**config.mk**
```make
export PLATFORM = ihp-sg13g2
export DESIGN_NAME = rst_seq_ctrl
export DESIGN_NICKNAME = d
export VERILOG_FILES = /design/src/rtl/rst_seq_pkg.sv /design/src/rtl/rst_seq_timer.sv /design/src/rtl/rst_seq_ctrl.sv
export SDC_FILE = /design/constraint.sdc
export NUM_CORES = 1
export LEC_CHECK = 0
export BUFFER_PORTS_ARGS = -buffer_cell sg13g2_buf_2
export CORE_MARGIN = 22
export CORE_UTILIZATION = 25
export CTS_BUF_LIST = sg13g2_buf_16
export CTS_CLUSTER_SIZE = 6
export DETAILED_ROUTE_END_ITERATION = 10
export HOLD_SLACK_MARGIN = 0.15
export PLACE_DENSITY = 0.45
export REMOVE_ABC_BUFFERS = 1
export SYNTH_ARGS = -nofsm -noshare
export SYNTH_HDL_FRONTEND = slang
export SYNTH_SLANG_ARGS = --single-unit
```
**constraint.sdc**
```tcl
create_clock -name CLK -period 2.27 [get_ports CLK]
set_input_delay 0.1135 -clock CLK [delete_from_list [all_inputs] [get_ports CLK]]
set_output_delay 0.1135 -clock CLK [all_outputs]
set_load 0.01 [all_outputs]
```
**src/rtl/rst_seq_pkg.sv**
```systemverilog
// Shared types and helpers for the reset sequencer: state encoding, default
// parameters and the counter-width function.
package rst_seq_pkg;

  typedef enum logic [1:0] {
    ST_ASSERT   = 2'd0,
    ST_GAP      = 2'd1,
    ST_WAIT_RDY = 2'd2,
    ST_DONE     = 2'd3
  } state_e;

  localparam int DEF_NUM_DOMAINS    = 4;
  localparam int DEF_HOLD_CYCLES    = 8;
  localparam int DEF_GAP_CYCLES     = 4;
  localparam int DEF_TIMEOUT_CYCLES = 255;

  function automatic int cnt_width(input int hold, input int gap, input int tmo);
    int m;
    m = hold;
    if (gap > m) m = gap;
    if (tmo > m) m = tmo;
    return $clog2(m + 1);
  endfunction

endpackage

```
**src/rtl/rst_seq_timer.sv**
```systemverilog
// Loadable saturating up-counter with a terminal-count compare, reused for the
// hold, gap and ready-timeout phases of the sequencer.
module rst_seq_timer #(
  parameter int CW = 8
) (
  input  logic          clk,
  input  logic          rst,
  input  logic          clr,
  input  logic          en,
  input  logic [CW-1:0] term,
  output logic          tc
);

  logic [CW-1:0] cnt_q, cnt_d;

  always_comb begin
    cnt_d = cnt_q;
    if (clr)
      cnt_d = '0;
    else if (en && (cnt_q != '1))
      cnt_d = cnt_q + CW'(1);
  end

  always_ff @(posedge clk) begin
    if (rst) cnt_q <= '0;
    else     cnt_q <= cnt_d;
  end

  assign tc = (cnt_q == term);

endmodule

```
**src/rtl/rst_seq_ctrl.sv**
```systemverilog
// Reset sequencer: holds all domain resets, then releases them in index order
// with a fixed gap. Define RST_SEQ_RDY_WAIT_EN to wait on per-domain ready.
module rst_seq_ctrl
  import rst_seq_pkg::*;
#(
  parameter int NUM_DOMAINS    = DEF_NUM_DOMAINS,
  parameter int HOLD_CYCLES    = DEF_HOLD_CYCLES,
  parameter int GAP_CYCLES     = DEF_GAP_CYCLES,
  parameter int TIMEOUT_CYCLES = DEF_TIMEOUT_CYCLES
) (
  input  logic                   CLK,
  input  logic                   RST,
  input  logic                   SW_RST_REQ,
`ifdef RST_SEQ_RDY_WAIT_EN
  input  logic [NUM_DOMAINS-1:0] DOMAIN_RDY,
  output logic                   TIMEOUT_ERR,
`endif
  output logic                   SW_RST_ACK,
  output logic [NUM_DOMAINS-1:0] RST_OUT,
  output logic                   BUSY,
  output logic                   SEQ_DONE
);

  localparam int CW = cnt_width(HOLD_CYCLES, GAP_CYCLES, TIMEOUT_CYCLES);
  localparam int IW = (NUM_DOMAINS > 1) ? $clog2(NUM_DOMAINS) : 1;
  localparam logic [IW-1:0] LAST_IDX = IW'(NUM_DOMAINS - 1);
  localparam logic [CW-1:0] HOLD_TC  = CW'(HOLD_CYCLES - 1);
  localparam logic [CW-1:0] GAP_TC   = CW'(GAP_CYCLES - 1);
`ifdef RST_SEQ_RDY_WAIT_EN
  localparam logic [CW-1:0] TO_TC    = CW'(TIMEOUT_CYCLES - 1);
  logic terr_q, terr_d, rdy_cur;
`endif

  state_e                 state_q, state_d;
  logic [IW-1:0]          idx_q, idx_d, rel_idx;
  logic [NUM_DOMAINS-1:0] rst_out_q, rst_out_d;
  logic                   busy_q, busy_d, done_q, done_d, ack_q, ack_d;
  logic                   tmr_clr, tmr_en, tmr_tc;
  logic [CW-1:0]          tmr_term;

  rst_seq_timer #(.CW(CW)) u_timer (
    .clk  (CLK),
    .rst  (RST),
    .clr  (tmr_clr),
    .en   (tmr_en),
    .term (tmr_term),
    .tc   (tmr_tc)
  );

  always_comb begin
    tmr_term = '0;
    case (state_q)
      ST_ASSERT:   tmr_term = HOLD_TC;
      ST_GAP:      tmr_term = GAP_TC;
`ifdef RST_SEQ_RDY_WAIT_EN
      ST_WAIT_RDY: tmr_term = TO_TC;
`endif
      default:     tmr_term = '0;
    endcase
  end

`ifdef RST_SEQ_RDY_WAIT_EN
  always_comb begin
    rdy_cur = 1'b0;
    for (int i = 0; i < NUM_DOMAINS; i++)
      if (IW'(i) == idx_q) rdy_cur = DOMAIN_RDY[i];
  end
`endif

  always_comb begin
    state_d   = state_q;
    idx_d     = idx_q;
    rst_out_d = rst_out_q;
    busy_d    = busy_q;
    done_d    = done_q;
    ack_d     = 1'b0;
    tmr_clr   = 1'b0;
    tmr_en    = 1'b1;
    rel_idx   = (state_q == ST_GAP) ? idx_q : '0;
`ifdef RST_SEQ_RDY_WAIT_EN
    terr_d    = terr_q;
`endif
    case (state_q)
      ST_ASSERT, ST_GAP: begin
        if (tmr_tc) begin
          for (int i = 0; i < NUM_DOMAINS; i++)
            if (IW'(i) == rel_idx) rst_out_d[i] = 1'b1;
          tmr_clr = 1'b1;
          idx_d   = rel_idx;
`ifdef RST_SEQ_RDY_WAIT_EN
          state_d = ST_WAIT_RDY;
`else
          if (rel_idx == LAST_IDX) begin
            state_d = ST_DONE;
          end else begin
            state_d = ST_GAP;
            idx_d   = rel_idx + IW'(1);
          end
`endif
        end
      end
`ifdef RST_SEQ_RDY_WAIT_EN
      ST_WAIT_RDY: begin
        // A timeout is flagged but otherwise treated like a ready indication.
        if (rdy_cur || tmr_tc) begin
          if (!rdy_cur) terr_d = 1'b1;
          tmr_clr = 1'b1;
          if (idx_q == LAST_IDX) begin
            state_d = ST_DONE;
          end else begin
            state_d = ST_GAP;
            idx_d   = idx_q + IW'(1);
          end
        end
      end
`endif
      ST_DONE: begin
        // The first DONE cycle already samples the request, so a request held
        // during the sequence is accepted before SEQ_DONE is ever shown.
        tmr_en = 1'b0;
        if (SW_RST_REQ) begin
          state_d   = ST_ASSERT;
          idx_d     = '0;
          rst_out_d = '0;
          busy_d    = 1'b1;
          done_d    = 1'b0;
          ack_d     = 1'b1;
          tmr_clr   = 1'b1;
        end else begin
          busy_d = 1'b0;
          done_d = 1'b1;
        end
      end
      default: state_d = ST_ASSERT;
    endcase
  end

  always_ff @(posedge CLK) begin
    if (RST) begin
      state_q   <= ST_ASSERT;
      idx_q     <= '0;
      rst_out_q <= '0;
      busy_q    <= 1'b1;
      done_q    <= 1'b0;
      ack_q     <= 1'b0;
    end else begin
      state_q   <= state_d;
      idx_q     <= idx_d;
      rst_out_q <= rst_out_d;
      busy_q    <= busy_d;
      done_q    <= done_d;
      ack_q     <= ack_d;
    end
  end

`ifdef RST_SEQ_RDY_WAIT_EN
  always_ff @(posedge CLK) begin
    if (RST) terr_q <= 1'b0;
    else     terr_q <= terr_d;
  end
  assign TIMEOUT_ERR = terr_q;
`endif

  assign RST_OUT    = rst_out_q;
  assign BUSY       = busy_q;
  assign SEQ_DONE   = done_q;
  assign SW_RST_ACK = ack_q;

endmodule

```
==> results of run 1 <==
## layout by cell type (no fill, tap or decap), types with 6 or more instances in the layout
master    synthesis  layout
dfrbpq_1         19      19
tiehi             1      19
nor2_1            9       9
nand2_1           6       6
inv_1             7       8
a21oi_1           8       8
buf_2             0       9
## metrics by stage
stage	instances	power (mW)	utilization	hold slack, ps	setup WS (ps)
after floorplan	118	0.476	-	169	1130
after global placement	132	0.482	0.285	254	1060
after detailed placement	132	0.482	0.285	265	965
after CTS	139	0.924	0.321	161	960
after global routing	139	0.940	0.321	163	842
final	139	0.913	0.321	165	976
## kinds of logic after synthesis
| group | after synthesis | share of synthesized area |
|---|---|---|
| buf+inv | 11 | 0.0379 |
| other cells | 1 | 0.00409 |
| flops | 19 | 0.525 |
| simple gates | 46 | 0.257 |
| compound gates | 21 | 0.125 |
| xor+xnor | 5 | 0.0409 |
| mux | 1 | 0.0102 |
## report_power, final
part           total [mW]  internal, mW  switching [mW]
Combinational      0.0191       0.00735          0.0117
Clock               0.433         0.321           0.111
Sequential          0.461         0.458         0.00377
Total               0.913         0.786           0.127
## flip-flops by register name, summed over array words and instances, names as in the netlist
signal	cells
RST_OUT	4
SW_RST_ACK	1
u_timer.cnt_q	8
BUSY	1
SEQ_DONE	1
state_q	2
idx_q	2
## worst max path at each step
stage,from,to
final,u_timer.cnt_q[2],u_timer.cnt_q[4]
after global routing,state_q[0],u_timer.cnt_q[4]
after CTS,u_timer.cnt_q[2],u_timer.cnt_q[4]
after detailed placement,u_timer.cnt_q[6],u_timer.cnt_q[4]
after global placement,u_timer.cnt_q[6],u_timer.cnt_q[5]
after floorplan,state_q[0],u_timer.cnt_q[4]
## per-layer routing
| metal | track usage | vias up | wire (um) |
|---|---|---|---|
| Metal5 | 0 | - | 0 |
| Metal4 | 0 | 0 | 1 |
| Metal3 | 0.0452 | 2 | 1340 |
| Metal2 | 0.0669 | 355 | 1560 |
| Metal1 | - | 436 | - |
## area by class of cell
| cell class | count | area (sq um) |
|---|---|---|
| fill | 468 | 4740 |
| sequential | 19 | 931 |
| multi-input combinational | 73 | 767 |
| clock buffer | 5 | 227 |
| tie | 19 | 138 |
| timing repair buffer | 15 | 134 |
| inverter | 7 | 38.1 |
| clock inverter | 1 | 5.44 |
## critical path, stage by stage, from the launching register on
cell and delay [ps]:
dfrbpq_1 210, xor2_1 140, nand4_1 270, o21ai_1 410, nor3_1 120
==> impl_metrics.env, run 1 <==
export IMPL_outcome="finished clean"
export IMPL_maxSlewViolCount=0
export IMPL_path_class="flop to flop"
export IMPL_postLayoutCellArea_sq_um=2240
export IMPL_die_area_sq_um=16400
export IMPL_leakage_nw=305
export IMPL_ys_warn_count=1
export IMPL_die_w_um=128
export IMPL_ys_seq_elements=19
export IMPL_synth_top_area_frac=0.525
export IMPL_r2r_start="u_timer.cnt_q[2]"
export IMPL_tns_ps=0
export IMPL_hold_viol_final=0
export IMPL_start_kind="flop"
export IMPL_path_clk_slew_ps=20
export IMPL_ys_types=26
export IMPL_drive_gt1_frac=0.108
export IMPL_gp_congestion=0.460
export IMPL_cts_resized=0
export IMPL_start_util=0.254
export IMPL_synth_common_cells="19 x dfrbpq_1, 9 x nor2_1, 8 x a21oi_1, 7 x inv_1, 6 x nand2_1"
export IMPL_ys_seq_area_frac=0.525
export IMPL_r2r_end="u_timer.cnt_q[4]"
export IMPL_ff2ff_path_depth=4
export IMPL_path_max_fanout=7
export IMPL_wl_per_cell_um=20.9
export IMPL_setup_worst_path_end_class="flop"
export IMPL_syn_area_sq_um=1770
export IMPL_clk_latency_ps=130
export IMPL_n_tap_cell=0
export IMPL_grt_ovfl_total=0
export IMPL_grt_pass1_vias=812
export IMPL_diodes=0
export IMPL_grtUsageTotal=0.0273
export IMPL_ys_flop_type="dfrbpq_1"
export IMPL_setup_violations=0
export IMPL_grt_pass1_wl_um=4760
export IMPL_antenna_found_initial=0
export IMPL_ir_drop_mv=2.16
export IMPL_postCtsHoldBufs=1
export IMPL_drv_fanout=0
export IMPL_drcViolationCount=0
export IMPL_hold_path_endpoint="SW_RST_ACK"
export IMPL_cts_setup_buffers=0
export IMPL_netlist_instances=104
export IMPL_grt_setup_unrepaired="no"
export IMPL_cts_tree="done"
export IMPL_die_y_um=128
export IMPL_h_tree_depth=2
export IMPL_dp_hpwl_um=2240
export IMPL_core_area_sq_um=6990
export IMPL_synth_area_top_cells="dfrbpq_1 53%, a21oi_1 4.1%, and4_1 4.1%"
export IMPL_clock_root_buffer="buf_16"
export IMPL_cap_violations=0
export IMPL_rows=22
export IMPL_dr_pass1_iters=4
export IMPL_cts_sinks=19
export IMPL_placed_area_sq_um=1990
export IMPL_drt_iter0_markers=30
export IMPL_yosysMostFrequentCell="dfrbpq_1"
export IMPL_synth_avg_cell_area_sq_um=17.0
export IMPL_drt_wl_total_um=2910
export IMPL_powerDensity_nw_per_um2=407
export IMPL_grt_max_degree=9
export IMPL_vias=793
export IMPL_hold_class="primary input to flop"
export IMPL_timing_fmax_mhz=773
export IMPL_drt_vias_per_instance=5.71
export IMPL_worst_ep_arrival_time_ps=1290
export IMPL_io_buffers=9
export IMPL_ioPinCount=10
export IMPL_slew_headroom=0.844
export IMPL_synth_area_leader_cell="dfrbpq_1"
export IMPL_final_setup_skew_ps=1.53
export IMPL_post_route_period_util=0.570
export IMPL_antenna_left=0
export IMPL_ff2ff_setup_slack_ps=980
export IMPL_fin_crit_ps=1290
export IMPL_numCtsBuffers=5
export IMPL_final_nets=143
export IMPL_clockBufferDepth=2
export IMPL_tightestPinTransition_ps=392
export IMPL_syn2layout_area_growth_pct=26.4
export IMPL_crit_required_ps=2270
export IMPL_worstHoldStart="SW_RST_REQ"
export IMPL_hold_path_cell_count=3
No activity file was read; power rests on OpenSTA's default activity.
==> run 2: changes to the inputs <==
==> constraint.sdc (replaced) <==
create_clock -name CLK -period 1.3 [get_ports CLK]
set_input_delay 0.065 -clock CLK [delete_from_list [all_inputs] [get_ports CLK]]
set_output_delay 0.065 -clock CLK [all_outputs]
set_load 0.01 [all_outputs]
==> run 2 against run 1 <==
  * Sequential share of layout area fell by 0.82 points
  * Die area did not move
  * Non-clock buffer count rose by 5
  * Cell count rose by 3.6%
  * Cell area rose by 2.0%
  * Via count rose by 3.0%
  * Hold slack improved by 4.8 ps
  * Combinational power rose by 79%
  * Fmax rose by 19%
  * Count of clock-buffer cells in the layout did not move
  * First-iteration DRC count fell by 27%
  * Register-to-register slack got worse by 760 ps
  * Critical path type unchanged
  * Largest power group unchanged
==> impl_metrics.env, run 2 (synthesized netlist as in run 1, its figures left out) <==
export IMPL_outcome="finished clean"
export IMPL_ir_drop_mv=4.17
export IMPL_regArea_sq_um=931
export IMPL_maxSlewViolCount=0
export IMPL_postCtsHoldBufs=2
export IMPL_n_tap_cell=0
export IMPL_syn2layout_area_growth_pct=29.0
export IMPL_leakage_nw=302
export IMPL_grt_max_degree=9
export IMPL_cpMaxStageDelayCell="and4_1"
export IMPL_dr_pass1_iters=4
export IMPL_path_class="flop to flop"
export IMPL_multi_input_area_sq_um=767
export IMPL_cap_violations=0
export IMPL_grtUsageTotal=0.0270
export IMPL_tightestPinTransition_ps=146
export IMPL_holdWs_ps=170
export IMPL_placed_area_sq_um=2020
export IMPL_crit_top_cell="and4_1"
export IMPL_gp_congestion=0.459
export IMPL_worstHoldStart="SW_RST_REQ"
export IMPL_powerDensity_nw_per_um2=697
export IMPL_ff2ff_path_depth=4
export IMPL_die_area_sq_um=16400
export IMPL_ioPinCount=10
export IMPL_r2r_end="u_timer.cnt_q[6]"
export IMPL_clock_root_buffer="buf_16"
export IMPL_worst_ep_arrival_time_ps=1100
export IMPL_clk_latency_ps=130
export IMPL_io_buffers=9
export IMPL_endpoint="u_timer.cnt_q[6]"
export IMPL_grt_ovfl_total=0
export IMPL_grt_setup_unrepaired="no"
export IMPL_diodes=0
export IMPL_path_max_fanout=7
export IMPL_slew_headroom=0.942
export IMPL_wl_per_cell_um=19.7
export IMPL_regMostFlops="u_timer.cnt_q"
export IMPL_drt_iter0_markers=22
export IMPL_start_kind="flop"
export IMPL_start_util=0.254
export IMPL_drive_gt1_frac=0.104
export IMPL_cts_sinks=19
export IMPL_cts_setup_buffers=0
export IMPL_drcViolationCount=0
export IMPL_tns_ps=0
export IMPL_drt_vias_per_instance=5.67
export IMPL_numCtsBuffers=5
export IMPL_cts_resized=0
export IMPL_power_total_mw=1.59
export IMPL_die_y_um=128
export IMPL_rows=22
export IMPL_drv_fanout=0
export IMPL_postLayoutCellArea_sq_um=2290
export IMPL_setup_violations=0
export IMPL_dp_hpwl_um=2180
export IMPL_fin_crit_ps=1080
export IMPL_post_route_period_util=0.834
export IMPL_cpPeakStageDelay_ps=270
export IMPL_cp_startpoint="u_timer.cnt_q[2]"
export IMPL_grt_pass1_vias=856
export IMPL_antenna_left=0
export IMPL_n_fill_cell=469
export IMPL_setup_worst_path_end_class="flop"
export IMPL_r2r_start="u_timer.cnt_q[2]"
export IMPL_final_setup_skew_ps=0.802
export IMPL_hold_class="primary input to flop"
export IMPL_grt_pass1_wl_um=4720
export IMPL_final_nets=148
export IMPL_crit_required_ps=1320
export IMPL_cts_tree="done"
export IMPL_path_clk_slew_ps=20
export IMPL_h_tree_depth=2
export IMPL_path_cells="and4_1, and4_1, mux2_1, and2_1"
export IMPL_clockBufferDepth=2
export IMPL_drt_wl_total_um=2840
export IMPL_final_cell_mix="19 x dfrbpq_1, 19 x tiehi, 9 x nor2_1, 9 x buf_2, 9 x buf_1"
export IMPL_core_area_sq_um=6990
export IMPL_die_w_um=128
export IMPL_hold_viol_final=0
export IMPL_timing_fmax_mhz=922
export IMPL_vias=817
export IMPL_antenna_found_initial=0
export IMPL_largest_register_ffs=8
export IMPL_ff2ff_setup_slack_ps=220
-- run 2: cell types whose count changed in the layout (fill, tap and decap cells not counted) --
| cell | previous run | this run |
|---|---|---|
| buf_1 | 5 | 9 |
| dlygate4sd3_1 | 1 | 2 |
-- run 2: area by class of cell --
type	instances	share of cell area
Multi-Input combinational cell	73	0.336
Tie cell	19	0.0603
Clock inverter	1	0.00238
Clock buffer	5	0.0992
Timing Repair Buffer	20	0.0786
Sequential cell	19	0.407
Inverter	7	0.0167
-- run 2: worst max-delay path: cells and delay by family, from the launching register on --
| kind | cells | cell delay [ps] |
|---|---|---|
| and+or+nand+nor | 3 | 570 |
| DFF | 1 | 220 |
| muxes | 1 | 170 |
-- run 2: how the worst min path moves through the flow --
stage	endpoint	slack, ps	cells past startpoint
detailed placement	SW_RST_ACK	210	2
global placement	SW_RST_ACK	220	2
CTS	state_q[1]	160	3
floorplan	state_q[0]	120	1
finish	state_q[1]	170	3
global route	state_q[1]	180	3
-- run 2: where the power goes --
part           internal, mW  switching [mW]  total (mW)
Combinational        0.0134          0.0207      0.0342
Clock                 0.561           0.193       0.754
Sequential            0.799         0.00647       0.805
Total                  1.37           0.220        1.59
-- run 2: per-stage QoR --
stage               setup slack, ps  cells   util
CTS                             197    144  0.327
detailed placement              211    136  0.289
finish                          215    144  0.327
global route                    139    144  0.327
floorplan                       160    118      -
global placement                215    136  0.289
-- run 2: layer usage --
layer / vias up / GRT usage / routed length [um] / share of wire
Metal2: 357 / 0.0669 / 1520 / 0.53
Metal1: 449 / - / - / -
Metal5: - / 0 / 0 / 0
Metal3: 11 / 0.0439 / 1300 / 0.46
Metal4: 0 / 0 / 21 / 0.0074
==> run 3: changes to the inputs <==
==> constraint.sdc (replaced) <==
create_clock -name CLK -period 1 [get_ports CLK]
set_input_delay 0.05 -clock CLK [delete_from_list [all_inputs] [get_ports CLK]]
set_output_delay 0.05 -clock CLK [all_outputs]
set_load 0.01 [all_outputs]
==> run 3 against run 2 <==
  * Combinational power grew 63%
  * Flip-flop and latch count did not move
  * Sequential share of layout area shrank 2.4 points
  * Sequential power increased by 30%
  * Global-route usage is 0.23 points higher
  * Cell area increased by 7.4%
  * Count of clock-buffer cells in the layout did not move
  * Via count up 2.2%
  * Critical endpoint unchanged
  * Highest routed layer unchanged
==> impl_metrics.env, run 3 (synthesized netlist as in run 1, its figures left out) <==
export IMPL_final_cell_mix="19 x tiehi, 14 x buf_2, 14 x buf_1, 13 x dfrbpq_1, 8 x inv_1"
export IMPL_drt_wl_total_um=3200
export IMPL_metal2_usage=0.0728
export IMPL_die_area_sq_um=16400
export IMPL_ir_drop_mv=2.75
export IMPL_grt_max_degree=9
export IMPL_multi_input_area_sq_um=807
export IMPL_h_tree_depth=2
export IMPL_final_common_cell="tiehi"
export IMPL_regMostFlops="u_timer.cnt_q"
export IMPL_path_cells="buf_2, and4_1, and4_1, mux2_1, and2_1"
export IMPL_crit_required_ps=1020
export IMPL_drt_iter0_markers=64
export IMPL_path_class="flop to flop"
export IMPL_final_setup_skew_ps=0.745
export IMPL_start_kind="flop"
export IMPL_drv_fanout=0
export IMPL_antenna_found_initial=0
export IMPL_rows=22
export IMPL_die_y_um=128
export IMPL_slew_headroom=0.933
export IMPL_clockBufferDepth=2
export IMPL_dr_pass1_iters=2
export IMPL_path_buf_inv=1
export IMPL_drive_gt1_frac=0.231
export IMPL_setup_violations=0
export IMPL_tns_ps=0
export IMPL_setup_worst_path_end_class="flop"
export IMPL_grt_ovfl_total=0
export IMPL_clk_latency_ps=130
export IMPL_post_route_period_util=0.983
export IMPL_hold_viol_final=0
export IMPL_path_max_fanout=3
export IMPL_drcViolationCount=0
export IMPL_grt_setup_unrepaired="yes"
export IMPL_n_tap_cell=0
export IMPL_timing_fmax_mhz=1020
export IMPL_core_area_sq_um=6990
export IMPL_cpMaxStageDelayCell="dfrbpq_2"
export IMPL_clock_root_buffer="buf_16"
export IMPL_n_fill_cell=460
export IMPL_hold_class="primary input to flop"
export IMPL_grt_pass1_vias=892
export IMPL_die_w_um=128
export IMPL_crit_family="simple AND/OR/NAND/NOR gates"
export IMPL_grtUsageTotal=0.0293
export IMPL_utilization=0.351
export IMPL_drt_vias_per_instance=5.35
export IMPL_cts_sinks=19
export IMPL_vias=835
export IMPL_cts_tree="done"
export IMPL_start_util=0.254
export IMPL_leakage_nw=296
export IMPL_powerDensity_nw_per_um2=852
export IMPL_final_nets=160
export IMPL_path_clk_slew_ps=20
export IMPL_maxSlewViolCount=0
export IMPL_largest_register_ffs=8
export IMPL_busiest_layer="Metal2"
export IMPL_use_metal4=0
export IMPL_dp_hpwl_um=2420
export IMPL_diodes=0
export IMPL_tightestPinTransition_ps=168
export IMPL_syn2layout_area_growth_pct=38.5
export IMPL_use_metal3=0.0476
export IMPL_ff2ff_setup_slack_ps=20
export IMPL_fin_crit_ps=983
export IMPL_crit_top_cell="and4_1"
export IMPL_ioPinCount=10
export IMPL_grt_pass1_wl_um=5160
export IMPL_cpPeakStageDelay_ps=180
export IMPL_regArea_sq_um=942
export IMPL_antenna_left=0
export IMPL_io_buffers=9
export IMPL_worst_ep_arrival_time_ps=1000
export IMPL_wl_per_cell_um=20.5
export IMPL_outcome="finished clean"
export IMPL_numCtsBuffers=5
export IMPL_gp_congestion=0.459
export IMPL_cap_violations=0
run 3: cell types whose count changed in the layout (fill, tap and decap cells not counted), sizes merged:
cell,before,now
buf,23,36
dlygate4sd3,2,1
run 3: area by class of cell:
class / count / share of cell area
Tie cell: 19 / 0.0562
Timing Repair Buffer: 32 / 0.121
Multi-Input combinational cell: 73 / 0.329
Sequential cell: 19 / 0.384
Inverter: 7 / 0.0155
Clock inverter: 1 / 0.00222
Clock buffer: 5 / 0.0924
run 3: worst min-delay path: cells and delay by family:
family          cells  cell delay [ps]
compound gates      2               80
simple gates        1               40
buf+inv             2              130
run 3: path summary, 6_finish.rpt:
| path | start | endpoint | cells past startpoint |
|---|---|---|---|
| hold reg to reg | RST_OUT[2] | RST_OUT[2] | 2 |
| hold / removal | RST | RST_OUT[2] | 5 |
| setup reg to reg | u_timer.cnt_q[2] | u_timer.cnt_q[6] | 5 |
| setup / recovery | u_timer.cnt_q[2] | u_timer.cnt_q[6] | 5 |
run 3: metrics by stage:
step	setup slack [ps]	area, sq um	hold WS [ps]	total power [mW]	instances
floorplan	-140	1870	106	1.08	118
global placement	-40.1	2110	240	1.10	148
detailed placement	-16.0	2110	237	1.10	148
CTS	2.50	2370	196	2.10	155
global route	-52.4	2450	220	2.15	156
finish	17.3	2450	194	2.09	156
run 3: per-layer routing:
layer,vias up,wire length [um]
Metal1,470,-
Metal2,363,1770
Metal3,2,1420
Metal4,0,8
Metal5,-,0
run 3: timing repair:
action	4_1_cts	5_1_grt
resized for setup	2	19
pin swaps	1	10
endpoints found under the setup margin	5	14
setup buffers	0	1
hold buffers	1	0
endpoints found under the hold margin	2	0
run 3: power by group:
group	switching, mW	total [mW]	internal (mW)
sequential	0.00658	1.05	1.04
clock	0.256	0.986	0.730
combinational	0.0325	0.0558	0.0234
